### config.mk
export PLATFORM = asap7
export DESIGN_NAME = twowire_apb_arbiter
export DESIGN_NICKNAME = d
export VERILOG_FILES = /design/src/rtl/twowire_apb_arbiter.sv
export SDC_FILE = /design/constraint.sdc
export NUM_CORES = 1
export LEC_CHECK = 0
export BUFFER_PORTS_ARGS = -buffer_cell BUFx2_ASAP7_75t_R
export CAP_MARGIN = 5
export CORE_MARGIN = 1
export CORE_UTILIZATION = 25
export CORNER = TC
export CTS_BUF_LIST = BUFx8_ASAP7_75t_R BUFx16f_ASAP7_75t_R
export DETAILED_ROUTE_END_ITERATION = 16
export PLACE_DENSITY = 0.6
export SLEW_MARGIN = 0
export SYNTH_ARGS = -nofsm -noshare
export SYNTH_HDL_FRONTEND = slang
export SYNTH_SLANG_ARGS = --single-unit
### constraint.sdc
# times in ps, capacitances in fF
create_clock -name dck -period 627 [get_ports dck]
set_input_delay 31.35 -clock dck [delete_from_list [all_inputs] [get_ports dck]]
set_output_delay 31.35 -clock dck [all_outputs]
set_load 1 [all_outputs]
### src/rtl/twowire_apb_arbiter.sv
// ---------------------------------------------------------------------------
// twowire_apb_arbiter
//
// Shares one downstream APB3 completer between two upstream APB3 requesters.
// Arbitration is round-robin. The grant is held for the whole transfer.
// Each transfer takes one IDLE (decision) cycle, one SETUP cycle and one or
// more ACCESS cycles.
//
// Optional feature macro: TWOWIRE_ARB_TIMEOUT_EN
//   When this macro is defined, an ACCESS phase that waits TIMEOUT cycles
//   without dst_pready is aborted. The requester sees pready=1, pslverr=1
//   and prdata=0. When the macro is undefined, ACCESS waits for dst_pready
//   indefinitely and TIMEOUT has no effect.
//
// Handshake: a requester asserts sN_psel and holds its address, write flag
// and write data until it sees sN_pready=1. sN_penable is not used for the
// decision, so a request is accepted in IDLE whichever phase the requester
// is in. Downstream, dst_psel/dst_penable follow the standard APB SETUP ->
// ACCESS sequence, and a transfer ends in the first ACCESS cycle with
// dst_pready=1.
//
// Ports:
//   dck, drst_n           clock, asynchronous active-low reset
//   sN_psel/penable/pwrite/paddr/pwdata   requester N request (N = 0, 1)
//   sN_pready/pslverr/prdata              requester N response
//   dst_psel/penable/pwrite/paddr/pwdata  downstream request (registered)
//   dst_pready/pslverr/prdata             downstream response
//   grant                 current or most recently granted requester
// ---------------------------------------------------------------------------
module twowire_apb_arbiter #(
  parameter int W_ADDR  = 8,
  parameter int TIMEOUT = 255
) (
  input  logic              dck,
  input  logic              drst_n,
  input  logic              s0_psel,
  input  logic              s0_penable,
  input  logic              s0_pwrite,
  input  logic [W_ADDR-1:0] s0_paddr,
  input  logic [31:0]       s0_pwdata,
  output logic              s0_pready,
  output logic              s0_pslverr,
  output logic [31:0]       s0_prdata,
  input  logic              s1_psel,
  input  logic              s1_penable,
  input  logic              s1_pwrite,
  input  logic [W_ADDR-1:0] s1_paddr,
  input  logic [31:0]       s1_pwdata,
  output logic              s1_pready,
  output logic              s1_pslverr,
  output logic [31:0]       s1_prdata,
  output logic              dst_psel,
  output logic              dst_penable,
  output logic              dst_pwrite,
  output logic [W_ADDR-1:0] dst_paddr,
  output logic [31:0]       dst_pwdata,
  input  logic              dst_pready,
  input  logic              dst_pslverr,
  input  logic [31:0]       dst_prdata,
  output logic              grant
);

  typedef enum logic [1:0] {
    ST_IDLE   = 2'd0,
    ST_SETUP  = 2'd1,
    ST_ACCESS = 2'd2
  } state_t;

  state_t              state_q, state_d;
  logic                grant_q, grant_d;
  logic                last_q, last_d;
  logic [W_ADDR-1:0]   paddr_q, paddr_d;
  logic                pwrite_q, pwrite_d;
  logic [31:0]         pwdata_q, pwdata_d;

  logic                pick;         // requester that wins in IDLE
  logic                timeout_hit;  // forced completion this cycle
  logic                done;         // transfer completes this cycle
  logic                rsp_err;
  logic [31:0]         rsp_data;

  // Penable is not needed for the decision. TIMEOUT is only read in the
  // timeout build.
  logic unused_ok;
  assign unused_ok = &{1'b0, s0_penable, s1_penable, TIMEOUT[0]};

  // On a tie, the requester that was not served last wins.
  assign pick = (s0_psel && s1_psel) ? ~last_q : s1_psel;

`ifdef TWOWIRE_ARB_TIMEOUT_EN
  localparam logic [15:0] TO_LAST = 16'(TIMEOUT - 1);

  logic [15:0] cnt_q, cnt_d;

  // The counter is cleared in SETUP, so it reads 0 in the first ACCESS cycle.
  always_comb begin
    cnt_d = cnt_q;
    if (state_q == ST_SETUP) begin
      cnt_d = '0;
    end else if (state_q == ST_ACCESS && !dst_pready) begin
      cnt_d = cnt_q + 16'd1;
    end
  end

  always_ff @(posedge dck or negedge drst_n) begin
    if (!drst_n) begin
      cnt_q <= '0;
    end else begin
      cnt_q <= cnt_d;
    end
  end

  // A real response in the same cycle takes priority over the timeout.
  assign timeout_hit = (state_q == ST_ACCESS) && !dst_pready && (cnt_q == TO_LAST);
`else
  assign timeout_hit = 1'b0;
`endif

  assign done = (state_q == ST_ACCESS) && (dst_pready || timeout_hit);

  always_comb begin
    state_d  = state_q;
    grant_d  = grant_q;
    last_d   = last_q;
    paddr_d  = paddr_q;
    pwrite_d = pwrite_q;
    pwdata_d = pwdata_q;
    case (state_q)
      ST_IDLE: begin
        if (s0_psel || s1_psel) begin
          grant_d  = pick;
          paddr_d  = pick ? s1_paddr  : s0_paddr;
          pwrite_d = pick ? s1_pwrite : s0_pwrite;
          pwdata_d = pick ? s1_pwdata : s0_pwdata;
          state_d  = ST_SETUP;
        end
      end
      ST_SETUP: begin
        state_d = ST_ACCESS;
      end
      ST_ACCESS: begin
        if (done) begin
          last_d  = grant_q;
          state_d = ST_IDLE;
        end
      end
      default: begin
        state_d = ST_IDLE;
      end
    endcase
  end

  always_ff @(posedge dck or negedge drst_n) begin
    if (!drst_n) begin
      state_q  <= ST_IDLE;
      grant_q  <= 1'b0;
      last_q   <= 1'b1;
      paddr_q  <= '0;
      pwrite_q <= 1'b0;
      pwdata_q <= '0;
    end else begin
      state_q  <= state_d;
      grant_q  <= grant_d;
      last_q   <= last_d;
      paddr_q  <= paddr_d;
      pwrite_q <= pwrite_d;
      pwdata_q <= pwdata_d;
    end
  end

  // Downstream controls depend only on state. No path runs from sN_psel.
  assign dst_psel    = (state_q == ST_SETUP) || (state_q == ST_ACCESS);
  assign dst_penable = (state_q == ST_ACCESS);
  assign dst_paddr   = paddr_q;
  assign dst_pwrite  = pwrite_q;
  assign dst_pwdata  = pwdata_q;
  assign grant       = grant_q;

  // A timed-out transfer reports an error and returns zero data.
  assign rsp_err  = dst_pready ? dst_pslverr : 1'b1;
  assign rsp_data = dst_pready ? dst_prdata  : 32'h0;

  assign s0_pready  = done && !grant_q;
  assign s1_pready  = done &&  grant_q;
  assign s0_pslverr = s0_pready && rsp_err;
  assign s1_pslverr = s1_pready && rsp_err;
  assign s0_prdata  = s0_pready ? rsp_data : 32'h0;
  assign s1_prdata  = s1_pready ? rsp_data : 32'h0;

endmodule

* After elaboration in Yosys (flattened, before gate mapping)
Index checks and enable logic that the tools add are counted.
Word-level totals: bits in registers 45, bits in latches 0, bits in writable memories 0, ROM bits 0, input bits 122, memories kept 0
Cells by class: $add $sub $neg 0, multiply operators 0, divide/modulo/power cells 0, $lt $le $gt $ge 0, eq/ne operators 4, shift operators 0, muxes and demuxes 11, bitwise logic cells 1, reduce and logical (&&, ||, !) cells 13
Operator list (count):
- two-way mux 32 bit | 4
- two-way mux 8 bit | 1
- logical AND 1 bit | 6
- one-hot mux 2 bit (3 select lines) | 1
- AND reduction 2 bit | 3
- two-way mux 2 bit | 2
- two-way mux 1 bit | 3
- == test 2 x 1 -> 1 bit (second input constant) | 1
- == test 2 bit (second input constant) | 1
- logical NOT 2 bit | 1
- logical OR 1 bit | 2
- inequality test 2 x 1 -> 1 bit (second input constant) | 1
- inequality test 2 bit (second input constant) | 1
- logical NOT 1 bit | 1
- NOT 1 bit | 1

* Longest topological paths before layout
Gate-level depths: netlist of the first run.
word-level depth 4, mapped depth 6, depth with buffers taken out 4

* Least setup slack after synthesis of the first run
No wires, ideal clock.
path type flip-flop to output port, start register state_q[1], end output s1_prdata[10], arrival 202.7 ps, data required time 595.6 ps, setup slack 393.0 ps, stages on the path, launching flop included 6, path buffers 1, cell sequence DFFASRHQNx1 > INVx2 > AND2x4 > AND3x1 > BUFx3 > AND2x2
On the way: cells in the longest elaborated chain, start to end 4
RTL lines:
- start, declared | RTL line 69 | state_t state_q, state_d;
- start signal, assigned | RTL line 162 | state_q <= state_d;
- == test 2 bit
- named net dst_penable | RTL line 53 | output logic dst_penable,
- logical AND 1 bit | RTL line 119 | assign done = (state_q == ST_ACCESS) && (dst_pready || timeout_hit);
- logical AND 1 bit | RTL line 184 | assign s1_pready = done && grant_q;
- two-way mux 32 bit | RTL line 188 | assign s1_prdata = s1_pready ? rsp_data : 32'h0;
- end, declared | RTL line 51 | output logic [31:0] s1_prdata,
The timed path passes the listed nets, and every way through them passes these cells.

* Worst setup path after layout of the first run
start register state_q[1], end output s1_prdata[10]
On the way: cells in the longest elaborated chain, start to end 4
RTL lines (RTL line):
- == test 2 bit | 119
- logical AND 1 bit | 119
- logical AND 1 bit | 184
- two-way mux 32 bit | 188
No other way between the ends.

==> summary.md, run 1 <==
| Metric | Value |
|---|---|
| Commonest non-fill, non-tap cell in the layout | `BUFx2` |
| WL/cell | `1.86 um` |
| Max FO, Critical Path | `34` |
| Initial core utilization | `0.255` |
| Unrepaired setup endpoints after global routing | `no` |
| Total die area | `223 um^2` |
| CORE AREA | `164 um^2` |
| Vias in the first global route | `~4000` |
| Setup crit end kind | `output pin` |
| DR pass1 iterations | `3` |
| CP Cell Sequence | `INVx2, AND2x4, AND3x1, AND2x2, BUFx2` |
| Area Overhead vs Synth | `49.1%` |
| Cell Pwr Density | `8220 nW/um^2` |
| R2R cell count | `5` |
| Net Sw Frac | `0.341` |
| Synth cell types | `22` |
| Comb power frac | `0.558` |
| Cell Area, Synth | `between 40 and 50 um^2` |
| Antenna-violating nets left | `0` |
| Biggest cell delay along the critical path | `~110 ps` |
| R2R Path Start | `state_q[0]` |
| WS Path Type | `reg2out` |
| Most frequent cells in the layout | `BUFx2 (231), AND2x2 (107), DFFASRHQNx1 (45), TIEHIx1 (45), INVx1 (43)` |
| Net Switching | `about 170 uW` |
| Seq cells post-synth | `45` |
| Worst-Skew Late Latency | `49 ps` |
| Worst VDD drop | `1.58 mV` |
| GRT Max-Usage Layer | `M2` |
| FP Rows | `47` |
| Vias | `3791` |
| # H-tree levels | `2` |
| Final WS setup | `254 ps` |
| Clock Root Buffer | `BUFx8` |
| Warnings, synthesis | `1` |
| Fin util | `0.381` |
| Worst min path class | `in2reg` |
| Final hold violations | `0` |
| # hold bufs at CTS | `0` |
| Rel. slew slack | `0.356` |
| Final WL | `1.25 mm` |
| Reg2Reg Setup Slack | `293 ps` |
| Hold_sp | `dst_pready` |
| Global Route Usage Sum | `0.0665` |
| Max Transition Viols Final | `0` |
| Internal power | `approximately 340 uW` |
| Mapped Avg Cell Area | `approximately 0.13 um^2` |
| Seq pwr share | `0.329` |
| Part of the power in the clock network | `0.113` |
| Leak | `51.3 nW` |
| Setup Total Neg Slack | `0 ps` |
| Max Buffers Root-to-Sink | `2` |
| Chip Width | `14.9 um` |
| Sequential area share after synthesis | `0.408` |
| Detailed Place HPWL | `975 um` |
| Worst Hold End | `last_q` |
| Synth Instances | `about 320` |
| Worst setup path startpoint | `state_q[1]` |
| Drt via density | `5.62` |
| Crit path DAT | `342 ps` |
| Hold slack | `12.7 ps` |
| Run status | `complete, no violations` |
| I/O pins | `234` |
| Final min period | `373 ps` |
| FMAX | `~2700 MHz` |
| # clock sinks | `45` |
| Final #Nets | `701` |
| CTS tree | `built` |
| M3 GRT Util | `0.125` |
| Final Cycle Share | `0.595` |
| Setup WS pre-CTS | `301 ps` |
| Drt initial violations | `39` |
| Endpoints failing setup | `0` |
| Tightest Pin Transition | `206 ps` |
| Hold Path Stages | `3` |
| Slowest cell on crit path | `AND3x1` |
| Worst Skew | `2.96 ps` |
| Largest net degree at the start of global routing | `46` |
| GRT M4 Usage | `0.0372` |
| Die Span Y | `14.9 um` |
| Clock-pin slew on the worst setup and hold paths | `18 ps` |
| Inserted Clock Buffers | `5` |
| Residual DRC count | `0` |
| Post-CTS Setup Bufs | `0` |
| M2 Track Usage GR | `0.138` |
| Cts repair resizes | `0` |
| Grt total ovfl | `0` |
| Gp weighted congestion | `0.544` |
| Share of layout cells above drive strength 1 | `0.683` |
| Tot Pwr | `512 uW` |
| CP required | `~600 ps` |
| Startpoint types | `register` |
| ANT cells | `0` |
| PortBufs | `approximately 230` |
| First-pass GRT wire length | `1.96 mm` |
| Max-cap viol count | `0` |
| Reg-to-Reg End | `dst_pwdata[4]` |
[cells by family (layout without fill, tap and decap cells)]
kind of cell	Yosys count	after routing	synth area share
buf+inv	69	287	0.103
compound gates	87	87	0.242
other cells	1	45	0.00105
flops	45	45	0.408
xor+xnor	1	1	0.00384
simple gates	115	115	0.242
[stage by stage]
stage                     std cells  instance area (um^2)
final                           674                  62.3
after global routing            674                  62.3
after CTS                       674                  62.3
after detailed placement        666                  61.3
after global placement          666                  61.3
after floorplan                 362                  43.7
[sequential cells by signal, indices dropped and copies added (netlist names)]
register    flops
dst_pwdata     32
dst_paddr       8
state_q         2
dst_pwrite      1
grant           1
last_q          1
[layer usage]
| metal | routed length, um | vias up |
|---|---|---|
| M7 | 0 | - |
| M6 | 0 | 0 |
| M5 | 73 | 0 |
| M4 | 184 | 78 |
| M3 | 533 | 300 |
| M2 | 459 | 1921 |
| M1 | - | 1492 |
[worst max-delay path, delay by kind of cell (launching register included)]
family        cells  cell delay [ps]
flops             1               72
simple gates      3              175
buf+inv           2               40
[cell type report]
type / count / area, um^2
Fill cell: 818 / 101
Multi-Input combinational cell: 203 / 20.4
Sequential cell: 45 / 17.1
Timing Repair Buffer: 233 / 17.0
Tap cell: 94 / 2.74
Inverter: 46 / 2.07
Tie cell: 45 / 1.97
Clock buffer: 5 / 0.875
Clock inverter: 3 / 0.204
[worst max-delay path by stage]
stage	to	slack, ps	depth (start not counted)
after floorplan	s1_prdata[10]	393	5
after global placement	dst_pwdata[11]	300	5
after detailed placement	dst_pwdata[9]	301	5
after CTS	s1_prdata[19]	253	5
after global routing	s1_prdata[2]	239	5
final	s1_prdata[10]	254	5
[synthesized netlist by cell type]
library cell / n / area share
OA21x2: 1 / 0.0024
OAI21x1: 2 / 0.0056
BUFx3: 8 / 0.017
AOI21x1: 1 / 0.0028
OA22x2: 41 / 0.14
AND3x1: 1 / 0.0021
BUFx2: 8 / 0.014
NOR2x1: 2 / 0.0042
AND2x4: 1 / 0.0035
AND2x2: 107 / 0.22
XOR2x2: 1 / 0.0038
NAND2x1: 1 / 0.0021
AND3x2: 1 / 0.0024
DFFASRHQNx1: 45 / 0.41
AO21x1: 42 / 0.088
BUFx6f: 5 / 0.017
BUFx4f: 2 / 0.0056
TIEHIx1: 1 / 0.0010
INVx1: 43 / 0.045
OR3x1: 2 / 0.0042
INVx2: 2 / 0.0028
INVx3: 1 / 0.0017
[power by group through the flow]
stage	Sequential (mW)	Clock [mW]	Combinational, mW
global placement	0.171	0	0.287
floorplan	0.169	0	0.210
detailed placement	0.171	0	0.288
finish	0.168	0.0581	0.286
global route	0.171	0.0627	0.302
CTS	0.169	0.0603	0.290
No activity file was read; power rests on OpenSTA's default activity.
==> run 2, diff against run 1 <==
==> constraint.sdc (replaced) <==
# times in ps, capacitances in fF
create_clock -name dck -period 390 [get_ports dck]
set_input_delay 19.5 -clock dck [delete_from_list [all_inputs] [get_ports dck]]
set_output_delay 19.5 -clock dck [all_outputs]
set_load 1 [all_outputs]
==> summary.md, run 2 (same netlist as run 1, synthesis figures left out) <==
| Metric | Value |
|---|---|
| Final WL | `1.24 mm (-0.80%)` |
| Setup crit end kind | `output pin` |
| Final Cell Area | `62.8 um^2 (+0.82%)` |
| Global Route Usage Sum | `0.0676 (+0.00105)` |
| Seq pwr share | `0.326 (-0.003)` |
| Unrepaired setup endpoints after global routing | `no` |
| # H-tree levels | `2 (unchanged)` |
| Slowest cell on crit path | `AND3x2` |
| Drt via density | `5.66 (+0.67%)` |
| CTS tree | `built` |
| Internal power | `551 uW (+63%)` |
| Area after DPL | `61.5 um^2 (+0.38%)` |
| Final #Nets | `705 (+0.57%)` |
| First-pass GRT wire length | `1.98 mm (+1.1%)` |
| Residual DRC count | `0 (unchanged)` |
| Part of the power in the clock network | `0.123 (+0.010)` |
| Startpoint types | `register` |
| Chip Width | `14.9 um (unchanged)` |
| Net Sw Frac | `0.338 (-0.00278)` |
| Tightest Pin Transition | `172 ps (-34.4 ps)` |
| Cell Pwr Density | `13300 nW/um^2 (+61%)` |
| Final hold violations | `0 (unchanged)` |
| Initial core utilization | `0.255 (unchanged)` |
| PortBufs | `231 (unchanged)` |
| Inserted Clock Buffers | `5 (unchanged)` |
| R2R Path Start | `last_q` |
| Biggest cell delay along the critical path | `74 ps (-33 ps)` |
| Commonest non-fill, non-tap cell in the layout | `BUFx2` |
| Comb power frac | `0.552 (-0.006)` |
| Max-cap viol count | `0 (unchanged)` |
| # clock sinks | `45 (unchanged)` |
| Fillcell total | `840 (+2.7%)` |
| CP required | `371 ps (-225 ps)` |
| CP Cell Sequence | `INVx2, AND2x4, AND3x2, AND2x2, BUFx2` |
| Largest net degree at the start of global routing | `44 (-4.3%)` |
| Max Buffers Root-to-Sink | `2 (unchanged)` |
| Fin util | `0.384 (+0.00312)` |
| I/O pins | `234 (unchanged)` |
| Final Cycle Share | `0.823` |
| Share of layout cells above drive strength 1 | `0.685 (+0.00217)` |
| Gp weighted congestion | `0.541 (-0.61%)` |
| ANT cells | `0 (unchanged)` |
| Grt total ovfl | `0 (unchanged)` |
| Worst Skew | `3.13 ps (+0.169 ps)` |
| FP Rows | `47 (unchanged)` |
| DR pass1 iterations | `3 (unchanged)` |
| WS Path Type | `reg2out` |
| Endpoints failing setup | `0 (unchanged)` |
| Max FFs per register | `32 (unchanged)` |
| Vias in the first global route | `3984 (-0.87%)` |
| Reg2Reg Setup Slack | `119 ps (-174 ps)` |
| Antenna-violating nets left | `0 (unchanged)` |
| Worst VDD drop | `2.60 mV (+65%)` |
| Clock Root Buffer | `BUFx8` |
| Run status | `complete, no violations` |
| Setup Total Neg Slack | `0 ps (unchanged)` |
| Detailed Place HPWL | `996 um (+2.1%)` |
| FMAX | `3120 MHz` |
| Crit path DAT | `301 ps (-40 ps)` |
| Area Overhead vs Synth | `50.3%` |
| Final min period | `321 ps` |
| WL/cell | `1.83 um (-1.4%)` |
| Worst min path class | `in2async` |
| CORE AREA | `164 um^2 (unchanged)` |
| Rel. slew slack | `0.463 (+0.107)` |
| Post-CTS Setup Bufs | `0 (unchanged)` |
| Cts repair resizes | `0 (unchanged)` |
| Worst-Skew Late Latency | `49 ps (about the same)` |
| Drt initial violations | `33 (-15%)` |
| Net Switching | `282 uW (+61%)` |
| Max Transition Viols Final | `0 (unchanged)` |
| Max FO, Critical Path | `35 (+2.9%)` |
| Vias | `3839 (+1.3%)` |
| Worst setup path startpoint | `state_q[1]` |
| Total die area | `223 um^2 (unchanged)` |
| Leak | `52.1 nW (+1.5%)` |
| Clock-pin slew on the worst setup and hold paths | `18 ps (about the same)` |
| Die Span Y | `14.9 um (unchanged)` |
| Most frequent cells in the layout | `BUFx2 (233), AND2x2 (107), DFFASRHQNx1 (45), TIEHIx1 (45), INVx1 (43)` |
==> run 2: changes by cell type in the layout (fill, tap and decap cells not counted) <==
cell    previous run  this run
INVx2              4         3
BUFx2            231       233
BUFx3              2         3
BUFx6f             0         1
INVx5              0         1
BUFx8              5         6
INVx4              1         0
==> run 2: worst paths after layout <==
check	end	depth (start not counted)
worst max-delay path	s0_prdata[13]	5
worst min-delay path	dst_pwdata[21]	2
worst max register to register	dst_pwdata[29]	4
worst min register to register	last_q	1
max in group asynchronous	dst_pwdata[9]	3
min in group dck	dst_paddr[4]	3
==> run 2: what timing repair did <==
item                       in CTS  in global routing
setup endpoints to repair       0                  0
hold buffers                    2                  0
hold endpoints to repair        6                  0
==> run 2: final cells by class <==
| class | count | area, um^2 | share of cell area |
|---|---|---|---|
| multi-input cells | 203 | 20.4 | 0.325 |
| repair buffers | 237 | 17.4 | 0.277 |
| flip-flops and latches | 45 | 17.1 | 0.271 |
| well taps | 94 | 2.74 | 0.0436 |
| inverters | 46 | 2.07 | 0.0329 |
| tie cells | 45 | 1.97 | 0.0313 |
| clock buffers | 6 | 1.05 | 0.0167 |
| clock inverters | 2 | 0.160 | 0.00255 |
==> run 2: through the flow <==
| step | instances | hold WS [ps] | total power, mW | worst slack (ps) |
|---|---|---|---|---|
| final | 678 | 6.08 | 0.833 | 69.1 |
| after detailed placement | 668 | 54.5 | 0.740 | 123 |
| after global placement | 668 | 52.9 | 0.736 | 126 |
| after floorplan | 362 | -7.17 | 0.611 | 168 |
| after global routing | 678 | 9.33 | 0.872 | 53.7 |
| after CTS | 678 | 10.9 | 0.843 | 66.8 |
==> run 2: power groups by stage <==
stage | clock network (mW) | logic (mW) | registers [mW]
global route | 0.109 | 0.488 | 0.275
CTS | 0.105 | 0.466 | 0.272
finish | 0.102 | 0.460 | 0.272
global placement | 0 | 0.461 | 0.275
detailed placement | 0 | 0.464 | 0.276
floorplan | 0 | 0.338 | 0.272
==> run 2: critical path: cells and delay by family (launching register included) <==
| family | cells | cell delay (ps) |
|---|---|---|
| buffers and inverters | 2 | 39 |
| flip-flops | 1 | 72 |
| AND/OR/NAND/NOR | 3 | 136 |
==> run 2: layer usage <==
| metal | share of wire | track usage | vias to the layer above | routed length [um] |
|---|---|---|---|---|
| M1 | - | - | 1500 | - |
| M3 | 0.43 | 0.126 | 310 | 528 |
| M5 | 0.065 | 0.0290 | 0 | 81 |
| M2 | 0.37 | 0.144 | 1951 | 454 |
| M6 | 0 | 0 | 0 | 0 |
| M4 | 0.14 | 0.0342 | 78 | 177 |
| M7 | 0 | 0 | - | 0 |
